## src/rtl/pipe_hazard_sequencer_pkg.sv

```systemverilog
// Shared types for the pipeline sequencer: FSM state encoding and control-unit opcodes.
package pipe_ctrl_pkg;

    typedef enum logic [2:0] {
        ST_IDLE   = 3'd0,
        ST_RUN    = 3'd1,
        ST_STALL  = 3'd2,
        ST_DRAIN  = 3'd3,
        ST_HALTED = 3'd4
    } state_e;

    localparam logic [4:0] OP_LD   = 5'b10110;
    localparam logic [4:0] OP_HALT = 5'b11010;

endpackage

```

## src/rtl/pipe_hazard_sequencer_if.sv

```systemverilog
// ID/EX control fields in, pipeline enables/strobes and debug counters out.
interface pipe_hazard_sequencer_if #(
    parameter int REG_W = 4,
    parameter int CNT_W = 16
);
    logic             start_req;
    logic             id_valid;
    logic [REG_W-1:0] id_read_reg0;
    logic [REG_W-1:0] id_read_reg1;
    logic [REG_W-1:0] id_write_reg;
    logic             id_write;
    logic             id_mem_to_reg;
    logic             id_halt;
    logic             ex_branch_taken;
    logic             pc_en;
    logic             ifid_en;
    logic             ifid_flush;
    logic             idex_flush;
    logic             busy;
    logic             halted;
    logic [CNT_W-1:0] stall_cnt;
    logic [CNT_W-1:0] flush_cnt;

    modport master (
        output start_req, id_valid, id_read_reg0, id_read_reg1, id_write_reg,
               id_write, id_mem_to_reg, id_halt, ex_branch_taken,
        input  pc_en, ifid_en, ifid_flush, idex_flush, busy, halted,
               stall_cnt, flush_cnt
    );

    modport slave (
        input  start_req, id_valid, id_read_reg0, id_read_reg1, id_write_reg,
               id_write, id_mem_to_reg, id_halt, ex_branch_taken,
        output pc_en, ifid_en, ifid_flush, idex_flush, busy, halted,
               stall_cnt, flush_cnt
    );
endinterface

```

## src/rtl/pipe_hazard_sequencer_sat_counter.sv

```systemverilog
// Up-counter with synchronous clear that holds at all-ones instead of wrapping.
module sat_counter #(
    parameter int W = 16
) (
    input  logic         clk,
    input  logic         clr,
    input  logic         inc,
    output logic [W-1:0] count
);
    logic [W-1:0] count_q;
    logic [W-1:0] count_d;

    always_comb begin
        count_d = count_q;
        if (inc && (count_q != '1)) begin
            count_d = count_q + W'(1);
        end
    end

    always_ff @(posedge clk) begin
        if (clr) begin
            count_q <= '0;
        end else begin
            count_q <= count_d;
        end
    end

    assign count = count_q;
endmodule

```

## src/rtl/pipe_hazard_sequencer.sv

```systemverilog
// Pipeline sequencer: load-use stalls, taken-branch flushes and halt drain for the 5-stage CPU.
//   state  | meaning
//   IDLE   | not started; pipe held empty
//   RUN    | fetching; resolves branch > halt > load-use hazard
//   STALL  | extra load-use bubbles beyond the first
//   DRAIN  | halt seen in ID; waiting for EX/MEM/WB to empty
//   HALTED | pipe empty; only reset leaves
module pipe_hazard_sequencer
    import pipe_ctrl_pkg::*;
#(
    parameter int REG_W          = 4,
    parameter int LOAD_USE_STALL = 1,
    parameter int DRAIN_CYCLES   = 3,
    parameter int CNT_W          = 16
) (
    input logic                    clk,
    input logic                    reset,
    pipe_hazard_sequencer_if.slave bus
);
    localparam int STALL_W = (LOAD_USE_STALL > 1) ? $clog2(LOAD_USE_STALL) : 1;
    localparam int DRAIN_W = (DRAIN_CYCLES > 1) ? $clog2(DRAIN_CYCLES) : 1;

    state_e             state_q, state_d;
    logic [STALL_W-1:0] stall_ctr_q, stall_ctr_d;
    logic [DRAIN_W-1:0] drain_ctr_q, drain_ctr_d;
    logic [REG_W-1:0]   ex_wr_q, ex_wr_d;
    logic               ex_load_q, ex_load_d;

    logic pc_en, ifid_en, ifid_flush, idex_flush;
    logic stall_inc, flush_inc, hazard;

    // Both read fields are compared even if the instruction uses only one.
    assign hazard = bus.id_valid & ex_load_q &
                    ((ex_wr_q == bus.id_read_reg0) | (ex_wr_q == bus.id_read_reg1));

    always_comb begin
        state_d     = state_q;
        stall_ctr_d = stall_ctr_q;
        drain_ctr_d = drain_ctr_q;
        pc_en       = 1'b0;
        ifid_en     = 1'b0;
        ifid_flush  = 1'b0;
        idex_flush  = 1'b0;
        stall_inc   = 1'b0;
        flush_inc   = 1'b0;

        case (state_q)
            ST_IDLE: begin
                ifid_flush = 1'b1;
                idex_flush = 1'b1;
                if (bus.start_req) state_d = ST_RUN;
            end
            ST_RUN: begin
                if (bus.ex_branch_taken) begin
                    pc_en      = 1'b1;
                    ifid_en    = 1'b1;
                    ifid_flush = 1'b1;
                    idex_flush = 1'b1;
                    flush_inc  = 1'b1;
                end else if (bus.id_valid && bus.id_halt) begin
                    idex_flush  = 1'b1;
                    drain_ctr_d = DRAIN_W'(DRAIN_CYCLES - 1);
                    state_d     = ST_DRAIN;
                end else if (hazard) begin
                    idex_flush = 1'b1;
                    stall_inc  = 1'b1;
                    if (LOAD_USE_STALL > 1) begin
                        stall_ctr_d = STALL_W'(LOAD_USE_STALL - 2);
                        state_d     = ST_STALL;
                    end
                end else begin
                    pc_en   = 1'b1;
                    ifid_en = 1'b1;
                end
            end
            ST_STALL: begin
                idex_flush  = 1'b1;
                stall_inc   = 1'b1;
                stall_ctr_d = stall_ctr_q - STALL_W'(1);
                if (stall_ctr_q == '0) state_d = ST_RUN;
            end
            ST_DRAIN: begin
                ifid_flush  = 1'b1;
                idex_flush  = 1'b1;
                drain_ctr_d = drain_ctr_q - DRAIN_W'(1);
                if (drain_ctr_q == '0) state_d = ST_HALTED;
            end
            ST_HALTED: begin
                ifid_flush = 1'b1;
                idex_flush = 1'b1;
            end
            default: begin
                state_d = ST_IDLE;
            end
        endcase

        // A bubble entering ID/EX keeps the old destination but can never be a load.
        ex_wr_d   = idex_flush ? ex_wr_q : bus.id_write_reg;
        ex_load_d = ~idex_flush & bus.id_valid & bus.id_write & bus.id_mem_to_reg;
    end

    always_ff @(posedge clk) begin
        if (reset) begin
            state_q     <= ST_IDLE;
            stall_ctr_q <= '0;
            drain_ctr_q <= '0;
            ex_wr_q     <= '0;
            ex_load_q   <= 1'b0;
        end else begin
            state_q     <= state_d;
            stall_ctr_q <= stall_ctr_d;
            drain_ctr_q <= drain_ctr_d;
            ex_wr_q     <= ex_wr_d;
            ex_load_q   <= ex_load_d;
        end
    end

    sat_counter #(.W(CNT_W)) u_stall_cnt (
        .clk   (clk),
        .clr   (reset),
        .inc   (stall_inc),
        .count (bus.stall_cnt)
    );

    sat_counter #(.W(CNT_W)) u_flush_cnt (
        .clk   (clk),
        .clr   (reset),
        .inc   (flush_inc),
        .count (bus.flush_cnt)
    );

    assign bus.pc_en      = pc_en;
    assign bus.ifid_en    = ifid_en;
    assign bus.ifid_flush = ifid_flush;
    assign bus.idex_flush = idex_flush;
    assign bus.busy       = (state_q == ST_RUN) || (state_q == ST_STALL) || (state_q == ST_DRAIN);
    assign bus.halted     = (state_q == ST_HALTED);
endmodule

```

## src/flat_wrapper.sv

```systemverilog
// flat-port wrapper written by rule: the top's interface ports become plain ports
module pipe_hazard_sequencer_flat import pipe_ctrl_pkg::*;
#(
    parameter int REG_W          = 4,
    parameter int LOAD_USE_STALL = 1,
    parameter int DRAIN_CYCLES   = 3,
    parameter int CNT_W          = 16
)
  (clk, reset, bus_start_req, bus_id_valid, bus_id_read_reg0, bus_id_read_reg1, bus_id_write_reg, bus_id_write, bus_id_mem_to_reg, bus_id_halt, bus_ex_branch_taken, bus_pc_en, bus_ifid_en, bus_ifid_flush, bus_idex_flush, bus_busy, bus_halted, bus_stall_cnt, bus_flush_cnt);
  pipe_hazard_sequencer_if #(.REG_W(REG_W), .CNT_W(CNT_W)) bus_i ();
  input logic clk;
  input logic reset;
  input wire logic [$bits(bus_i.start_req)-1:0] bus_start_req;
  input wire logic [$bits(bus_i.id_valid)-1:0] bus_id_valid;
  input wire logic [$bits(bus_i.id_read_reg0)-1:0] bus_id_read_reg0;
  input wire logic [$bits(bus_i.id_read_reg1)-1:0] bus_id_read_reg1;
  input wire logic [$bits(bus_i.id_write_reg)-1:0] bus_id_write_reg;
  input wire logic [$bits(bus_i.id_write)-1:0] bus_id_write;
  input wire logic [$bits(bus_i.id_mem_to_reg)-1:0] bus_id_mem_to_reg;
  input wire logic [$bits(bus_i.id_halt)-1:0] bus_id_halt;
  input wire logic [$bits(bus_i.ex_branch_taken)-1:0] bus_ex_branch_taken;
  output wire logic [$bits(bus_i.pc_en)-1:0] bus_pc_en;
  output wire logic [$bits(bus_i.ifid_en)-1:0] bus_ifid_en;
  output wire logic [$bits(bus_i.ifid_flush)-1:0] bus_ifid_flush;
  output wire logic [$bits(bus_i.idex_flush)-1:0] bus_idex_flush;
  output wire logic [$bits(bus_i.busy)-1:0] bus_busy;
  output wire logic [$bits(bus_i.halted)-1:0] bus_halted;
  output wire logic [$bits(bus_i.stall_cnt)-1:0] bus_stall_cnt;
  output wire logic [$bits(bus_i.flush_cnt)-1:0] bus_flush_cnt;
  assign bus_i.start_req = bus_start_req;
  assign bus_i.id_valid = bus_id_valid;
  assign bus_i.id_read_reg0 = bus_id_read_reg0;
  assign bus_i.id_read_reg1 = bus_id_read_reg1;
  assign bus_i.id_write_reg = bus_id_write_reg;
  assign bus_i.id_write = bus_id_write;
  assign bus_i.id_mem_to_reg = bus_id_mem_to_reg;
  assign bus_i.id_halt = bus_id_halt;
  assign bus_i.ex_branch_taken = bus_ex_branch_taken;
  assign bus_pc_en = bus_i.pc_en;
  assign bus_ifid_en = bus_i.ifid_en;
  assign bus_ifid_flush = bus_i.ifid_flush;
  assign bus_idex_flush = bus_i.idex_flush;
  assign bus_busy = bus_i.busy;
  assign bus_halted = bus_i.halted;
  assign bus_stall_cnt = bus_i.stall_cnt;
  assign bus_flush_cnt = bus_i.flush_cnt;
  pipe_hazard_sequencer #(.REG_W(REG_W), .LOAD_USE_STALL(LOAD_USE_STALL), .DRAIN_CYCLES(DRAIN_CYCLES), .CNT_W(CNT_W)) u_core (.clk(clk), .reset(reset), .bus(bus_i));
endmodule
```

## config.mk

```make
export PLATFORM = ihp-sg13g2
export DESIGN_NAME = pipe_hazard_sequencer_flat
export DESIGN_NICKNAME = d
export VERILOG_FILES = /design/src/rtl/pipe_hazard_sequencer_pkg.sv /design/src/rtl/pipe_hazard_sequencer_if.sv /design/src/rtl/pipe_hazard_sequencer_sat_counter.sv /design/src/rtl/pipe_hazard_sequencer.sv /design/src/flat_wrapper.sv
export SDC_FILE = /design/constraint.sdc
export NUM_CORES = 1
export LEC_CHECK = 0
export BUFFER_PORTS_ARGS = -buffer_cell sg13g2_buf_4
export CORE_UTILIZATION = 61
export CTS_BUF_LIST = sg13g2_buf_4
export CTS_CLUSTER_SIZE = 8
export DETAILED_ROUTE_END_ITERATION = 10
export PLACE_DENSITY = 0.89
export RECOVER_POWER = 50
export SLEW_MARGIN = 20
export SYNTH_ARGS = -nofsm -noshare
export SYNTH_HDL_FRONTEND = slang
export SYNTH_SLANG_ARGS = --single-unit
```

## constraint.sdc

```tcl
create_clock -name clk -period 3.5 [get_ports clk]
set_clock_uncertainty 0.15 [all_clocks]
set_input_delay 0.35 -clock clk [delete_from_list [all_inputs] [get_ports clk]]
set_output_delay 0.35 -clock clk [all_outputs]
set_load 0.05 [all_outputs]
```

==> results.cfg, run 1 <==
[run_status]
run_status = finished, final reports clean

[timing]
worst_pin_slew_ns = 0.524
final_min_period_over_clock_period_pct = 64.4
final_hold_violation_count = 0
period_minus_slack_ns = 2.25
finalSetupViolations = 0
final-max-slew-violation-count = 0
max_fanout_violation_count = 0
max-slew-margin-rel_pct = 79.1
worst_setup_margin_ns = 1.25
fin_tns_setup_ns = 0
max_clock_freq_mhz = 444
rsz0062_at_grt = no

[clock_network]
post_cts.repair.setup_buffers = 0
clock_latency_ns = 0.22
post_cts_resized = 0
cts_tree = built
cts-buffers-inserted = 9
clock_sinks = 43
clk_root_buffer_cell = sg13g2_buf_4
clkTransAtPathRegs_ns = 0.05
cts-hold-fix-buffers = 0
cts.path.max_buffers = 2
ctsHtreeMaxLevel = 3

[critical_path]
crit_buf_inv = 1
r2r.worst_path.cells = 8
cp.required_ns = 3.00
worst-setup-path-type = reg -> out
regToRegStartpoint = u_core.u_stall_cnt.count[2]
cp_cell_sequence = xor2_1 > nor4_1 > o21ai_1 > a221oi_1 > buf_4
ff2ff_setup_slack_ns = 1.56
setup.worst_path.end_class = primary output
crit-reg2reg-capture = u_core.u_stall_cnt.count[9]
worst_path_largest_cell_delay_ns = 0.46
timing.critical_path.depth = 5
crit_path_top_delay_cell = sg13g2_a221oi_1
cpLargestDelayFamily = compound AO/OA/AOI/OAI gates
timing.critical_path.from_type = register
cp.arrival_ns = 1.75
critical_path.max_fanout = 6

[power_and_ir_drop]
netSwitchingFraction_pct = 16.1
static_leakage_uw = 0.126
clkPwrFrac_pct = 21.9
p_int_uw = 798
p_seq_share_pct = 70.8
power_density_nw_per_um2 = 177
pwr-share-comb_pct = 7.3
vdd_drop_max_mv = 2.00
power_switching_uw = 153

[finish]
nets = 398
final_common_cell = sg13g2_buf_1
finalNonFillerCells = 381
antenna_cells = 0
final_layout_size_suffix_gt1_share_pct = 9.71
layout_common_cells = sg13g2_buf_1, sg13g2_dfrbpq_1, sg13g2_tiehi
synthToLayoutAreaGrowth_pct = 22.6
stdcell_area_sq_um = 5380

[synthesis]
synth.largest_area_cell = sg13g2_dfrbpq_1
yosysTopAreaCellShare_pct = 48.0
area_contributors_post_synth = sg13g2_dfrbpq_1, sg13g2_nor2_1, sg13g2_xor2_1
avgSynthCellArea_sq_um = 16.5
synth.distinct_cells = 35
yosysSeqAreaShare_pct = 48.0
synth-seq-cells = 43
netlist_area_sq_um = 4390
synth_cells = 266
yosysWarningCount = 1

[routing]
drc_viols = 0
postRouteAntennaNets = 0
detail_route.first_pass.iterations = 4
violation_count_after_the_first_detailed_route_iteration = 68
route.vias.total = 2056
postRouteWirelength_mm = 7.84
route.detailed.vias_per_inst = 5.40
metal3WireLength_mm = 3.16
top_layer = Metal4
metal4_wirelength_um = 111
detail_route.wl_per_cell_um = 20.6
wirelength_metal2_mm = 4.57

[min_path]
hold_path.class = in -> reg
hold_path_end = u_core.ex_load_q
holdPathStages = 3
worst_hold_startpoint = bus_id_write

[die]
vertical_extent_of_the_die_um = 120
die-area_sq_um = 14400
taps = 0
start_util_pct = 62.5
dieWidth_um = 120
placement_rows = 22
floorplan.core_area_sq_um = 7030
ios = 58

[grt]
grt.overflow.total = 0
grt_pass1_vias = 2081
gr-usage-all-layers_pct = 7.63
grt_max_degree = 9
antenna_found_initial = 0
grt_first_pass_wirelength_mm = 12.5

[placed_design]
buffer_ports.inserted = 57
placed_cell_area_sq_um = 5480
post-place-ws_ns = 1.28
detailedPlacementHpwl_mm = 6.29
placedCellCount = 367
gp_congestion = 0.493

[job]
maxCapViolations = 0
## synth_stat cells
library cell and instances:
sg13g2_and4_1 1, sg13g2_dfrbpq_1 43, sg13g2_xnor2_1 5, sg13g2_buf_8 1, sg13g2_or4_1 2, sg13g2_nor3_2 1, sg13g2_nand2_2 1, sg13g2_a21oi_2 1
sg13g2_nor2b_1 8, sg13g2_and3_1 3, sg13g2_buf_1 7, sg13g2_and2_1 10, sg13g2_nor4_1 8, sg13g2_nor2b_2 1, sg13g2_or3_1 3, sg13g2_a221oi_1 4
sg13g2_inv_1 13, sg13g2_nand3b_1 2, sg13g2_nand3_1 9, sg13g2_or2_2 1, sg13g2_a21oi_1 11, sg13g2_tiehi 1, sg13g2_or2_1 4, sg13g2_nor3_1 9
sg13g2_nand2b_1 2, sg13g2_nor2_1 37, sg13g2_nand2_1 19, sg13g2_buf_16 1, sg13g2_o21ai_1 13, sg13g2_nor4_2 1, sg13g2_xor2_1 17, sg13g2_buf_4 1
sg13g2_mux2_1 12, sg13g2_a22oi_1 1, sg13g2_nand4_1 13
## worst register-to-register path: cells and delay by family, from the launching register on
family	cells	stage delay, ns
AO/OA/AOI/OAI	1	0.22
buffers and inverters	2	0.32
flip-flops	1	0.23
multiplexers	1	0.13
AND/OR/NAND/NOR	4	0.77
## cell families after synthesis
group	Yosys count	share of synthesized area (%)
other	1	0.165
and+or+nand+nor	135	28.1
buffers and inverters	23	4.67
DFF	43	48.0
xor gates and xnor gates	22	7.27
muxes	12	4.96
AOI/OAI and AO/OA	30	6.86
## per-layer routing
metal	up-vias	track usage, %
Metal1	1134	-
Metal2	890	20.8
Metal3	32	10.9
Metal4	0	0
Metal5	-	0
## cell type report
class / count / area, sq um
Multi-Input combinational cell: 199 / 2070
Fill cell: 331 / 1640
Sequential cell: 43 / 2110
Timing Repair Buffer: 69 / 668
Tie cell: 43 / 312
Clock buffer: 9 / 131
Inverter: 13 / 70.8
Clock inverter: 5 / 27.2
## how the worst max path moves through the flow
stage	slack, ns	start	endpoint
CTS	1.23	u_core.ex_wr_q[0]	bus_idex_flush
finish	1.25	u_core.ex_wr_q[0]	bus_idex_flush
floorplan	1.67	bus_id_read_reg1[0]	bus_pc_en
detailed placement	1.28	bus_id_read_reg1[0]	bus_idex_flush
global placement	1.43	bus_id_read_reg1[0]	bus_idex_flush
global route	1.15	u_core.ex_wr_q[0]	bus_idex_flush
## power groups by stage
stage | sequential (uW) | combinational, uW | clock [uW]
after floorplan | 683 | 42.2 | 0
after global placement | 682 | 69.2 | 0
after detailed placement | 682 | 70.6 | 0
after CTS | 673 | 70.9 | 215
after global routing | 673 | 76.3 | 232
final | 673 | 69.5 | 208
## through the flow
step                utilization (%)  hold WS, ns  power, uW
CTS                            80.2        0.122        959
global route                   76.6        0.115        982
finish                         76.6        0.129        951
floorplan                         -        0.148        725
global placement               77.9        0.152        751
detailed placement             77.9        0.166        753
## registers in the layout, indices dropped and copies added, names as in the netlist
signal and flops:
u_core.u_flush_cnt.count 16, u_core.u_stall_cnt.count 16, u_core.ex_wr_q 4, u_core.state_q 3, u_core.drain_ctr_q 2, u_core.ex_load_q 1, u_core.stall_ctr_q 1
(Power assumes the default switching activity.)
==> run 2: changes to the inputs <==
- ABC_AREA: not set -> 1
- CORE_UTILIZATION: 61 -> 56
- PLACE_DENSITY: 0.89 -> 0.83
- clock period: 3.5 -> 2.3 ns (I/O delays scaled with it)
==> run 2 against run 1 <==
Against the previous run: global-route usage increased by 0.083 points; die area up 7.8%; core utilization decreased by 5.3 points; final area grew 2.3%; largest cell class unchanged; largest power group unchanged; highest routed layer unchanged.
==> results.cfg, run 2 <==
[run_status]
run_status = finished, final reports clean

[grt]
antenna_found_initial = 0
grt_max_degree = 9
gr-usage-all-layers_pct = 7.72
grt_use_metal4_pct = 0
grt_util_metal2_pct = 21.8
gr-usage-metal3_pct = 10.5
grt_pass1_vias = 2222
grt.overflow.total = 0
grt_first_pass_wirelength_mm = 13.4
global_route.peak_usage_layer = Metal2

[timing]
fin_tns_setup_ns = 0
rsz0062_at_grt = no
final_min_period_over_clock_period_pct = 89.4
period_minus_slack_ns = 2.06
max_clock_freq_mhz = 486
finalSetupViolations = 0
max-slew-margin-rel_pct = 81.6
final_hold_violation_count = 0
fin_worst_hold_slack_ns = 0.0554
worst_pin_slew_ns = 0.462
worst_setup_margin_ns = 0.244
max_fanout_violation_count = 0
final-max-slew-violation-count = 0

[synthesis]
synth-main-ff-cell = sg13g2_dfrbpq_1
netlist_area_sq_um = 4480
synth.largest_area_cell = sg13g2_dfrbpq_1
avgSynthCellArea_sq_um = 14.2
synth-seq-cells = 43
yosysTopAreaCellShare_pct = 47.0
synth.distinct_cells = 28
yosysWarningCount = 1
synth_cells = 316
yosysSeqAreaShare_pct = 47.0
area_contributors_post_synth = sg13g2_dfrbpq_1, sg13g2_nand2_1, sg13g2_a21oi_1
synth_commonest_cells = sg13g2_nand2_1, sg13g2_inv_1, sg13g2_dfrbpq_1
post-synth-top-count-cell = sg13g2_nand2_1

[routing]
route.detailed.vias_per_inst = 5.21
detail_route.wl_per_cell_um = 19.2
drc_viols = 0
postRouteWirelength_mm = 8.33
violation_count_after_the_first_detailed_route_iteration = 108
detail_route.first_pass.iterations = 4
route.vias.total = 2254
postRouteAntennaNets = 0

[min_path]
worst_hold_startpoint = bus_id_write_reg[1]
holdPathStages = 3
hold_path_end = u_core.ex_wr_q[1]
hold_path.class = in -> reg

[job]
maxCapViolations = 0

[die]
vertical_extent_of_the_die_um = 124
start_util_pct = 58.0
ios = 58
taps = 0
placement_rows = 23
floorplan.core_area_sq_um = 7720
die-area_sq_um = 15500
dieWidth_um = 124

[clock_network]
clk_root_buffer_cell = sg13g2_buf_4
clock_sinks = 43
post_cts_resized = 0
cts_tree = built
ctsHtreeMaxLevel = 3
cts-buffers-inserted = 9
cts.path.max_buffers = 2
clkTransAtPathRegs_ns = 0.05
clock_latency_ns = 0.23

[placed_design]
post-place-ws_ns = 0.302
buffer_ports.inserted = 57
detailedPlacementHpwl_mm = 6.63
gp_congestion = 0.476

[critical_path]
critical-path-top-cell-by-count = sg13g2_nor3_2
critical_path.max_fanout = 8
cp.arrival_ns = 2.01
r2r.worst_path.cells = 12
ff2ff_setup_slack_ns = 0.24
worst_path_largest_cell_delay_ns = 0.22
crit_path_top_delay_cell = sg13g2_dfrbpq_1
setup.worst_path.end_class = register
crit_path_start = u_core.u_stall_cnt.count[2]
worst-setup-path-type = reg -> reg
cp_cell_sequence = inv_1 > nor3_2 > nand4_1 > nor3_2 > nand3_1 > nor3_2 > nand3_1 > buf_1 > buf_1 > nand2_1 > nand2_1 > a21oi_1
timing.critical_path.from_type = register
crit-reg2reg-capture = u_core.u_stall_cnt.count[8]
cpLargestDelayFamily = simple AND/OR/NAND/NOR gates
cp.required_ns = 2.26
regToRegStartpoint = u_core.u_stall_cnt.count[2]
crit_buf_inv = 3

[finish]
multi_input_comb_area_sq_um = 1970
synthToLayoutAreaGrowth_pct = 22.9
nets = 450
final_common_cell = sg13g2_nand2_1
layout_common_cells = sg13g2_nand2_1, sg13g2_inv_1, sg13g2_buf_1
layout.area.seq_sq_um = 2110
antenna_cells = 0
fillers = 410
final_layout_size_suffix_gt1_share_pct = 9.93

[power_and_ir_drop]
power_density_nw_per_um2 = 373
totalPowerFinal_uw = 2060
vdd_drop_max_mv = 4.53
static_leakage_uw = 0.154
-- run 2: cell count changes after synthesis, sizes merged, moves of 4 or more --
| cell | previous run | this run |
|---|---|---|
| nand4 | 13 | 3 |
| xnor2 | 5 | 16 |
| xor2 | 17 | 1 |
| a21oi | 12 | 40 |
| mux2 | 12 | 0 |
| nand2 | 20 | 61 |
| or2 | 5 | 0 |
| nor2 | 37 | 31 |
| inv | 13 | 45 |
| nor2b | 9 | 5 |
| and2 | 10 | 1 |
| nand3 | 9 | 26 |
| nor4 | 9 | 2 |
-- run 2: power breakdown --
group	total, uW	internal [uW]	switching, uW
Sequential	1190	1140	54.9
Clock	323	150	173
Combinational	540	180	359
Total	2060	1470	587
-- run 2: logic make-up after synthesis --
kind of cell,after synthesis,share of synthesized area (%)
buffers and inverters,56,8.75
AND/OR/NAND/NOR,146,27.4
AO/OA/AOI/OAI,53,11.1
XOR/XNOR,17,5.51
other,1,0.162
flip-flops,43,47.0
-- run 2: repair_timing --
action	4_1_cts	5_1_grt
hold buffers	1	2
hold endpoints to repair	1	1
setup buffers	0	0
-- run 2: worst max-delay path by stage --
| stage | endpoint | cells after the start |
|---|---|---|
| after detailed placement | u_core.u_stall_cnt.count[9] | 12 |
| after global placement | u_core.u_stall_cnt.count[0] | 12 |
| after floorplan | u_core.u_stall_cnt.count[0] | 12 |
| after CTS | u_core.u_stall_cnt.count[8] | 12 |
| after global routing | u_core.u_stall_cnt.count[8] | 12 |
| final | u_core.u_stall_cnt.count[8] | 12 |
-- run 2: metal layers --
layer / part of all wire [%] / wire, um
Metal2: 58 / 4830
Metal3: 39 / 3220
Metal4: 3.4 / 282
Metal5: 0 / 0
-- run 2: worst register-to-register path: stages, from the launching register on --
cell and delay [ns]:
sg13g2_dfrbpq_1 0.22, sg13g2_inv_1 0.07, sg13g2_nor3_2 0.17, sg13g2_nand4_1 0.18
sg13g2_nor3_2 0.13, sg13g2_nand3_1 0.21, sg13g2_nor3_2 0.12, sg13g2_nand3_1 0.18
sg13g2_buf_1 0.16, sg13g2_buf_1 0.15, sg13g2_nand2_1 0.06, sg13g2_nand2_1 0.06
sg13g2_a21oi_1 0.07
-- run 2: through the flow --
stage               util, %  instance area (sq um)  std cells
finish                 71.3                   5500        433
global route           71.3                   5500        433
CTS                    74.2                   5730        431
detailed placement     71.9                   5550        416
global placement       71.9                   5550        416
floorplan                 -                   4780        358
-- run 2: cell type report --
type	instances	area share [%]
clock inverters	5	0.494
inverters	45	4.48
multi-input cells	216	35.8
repair buffers	72	12.9
flip-flops and latches	43	38.3
tie cells	43	5.67
clock buffers	9	2.37
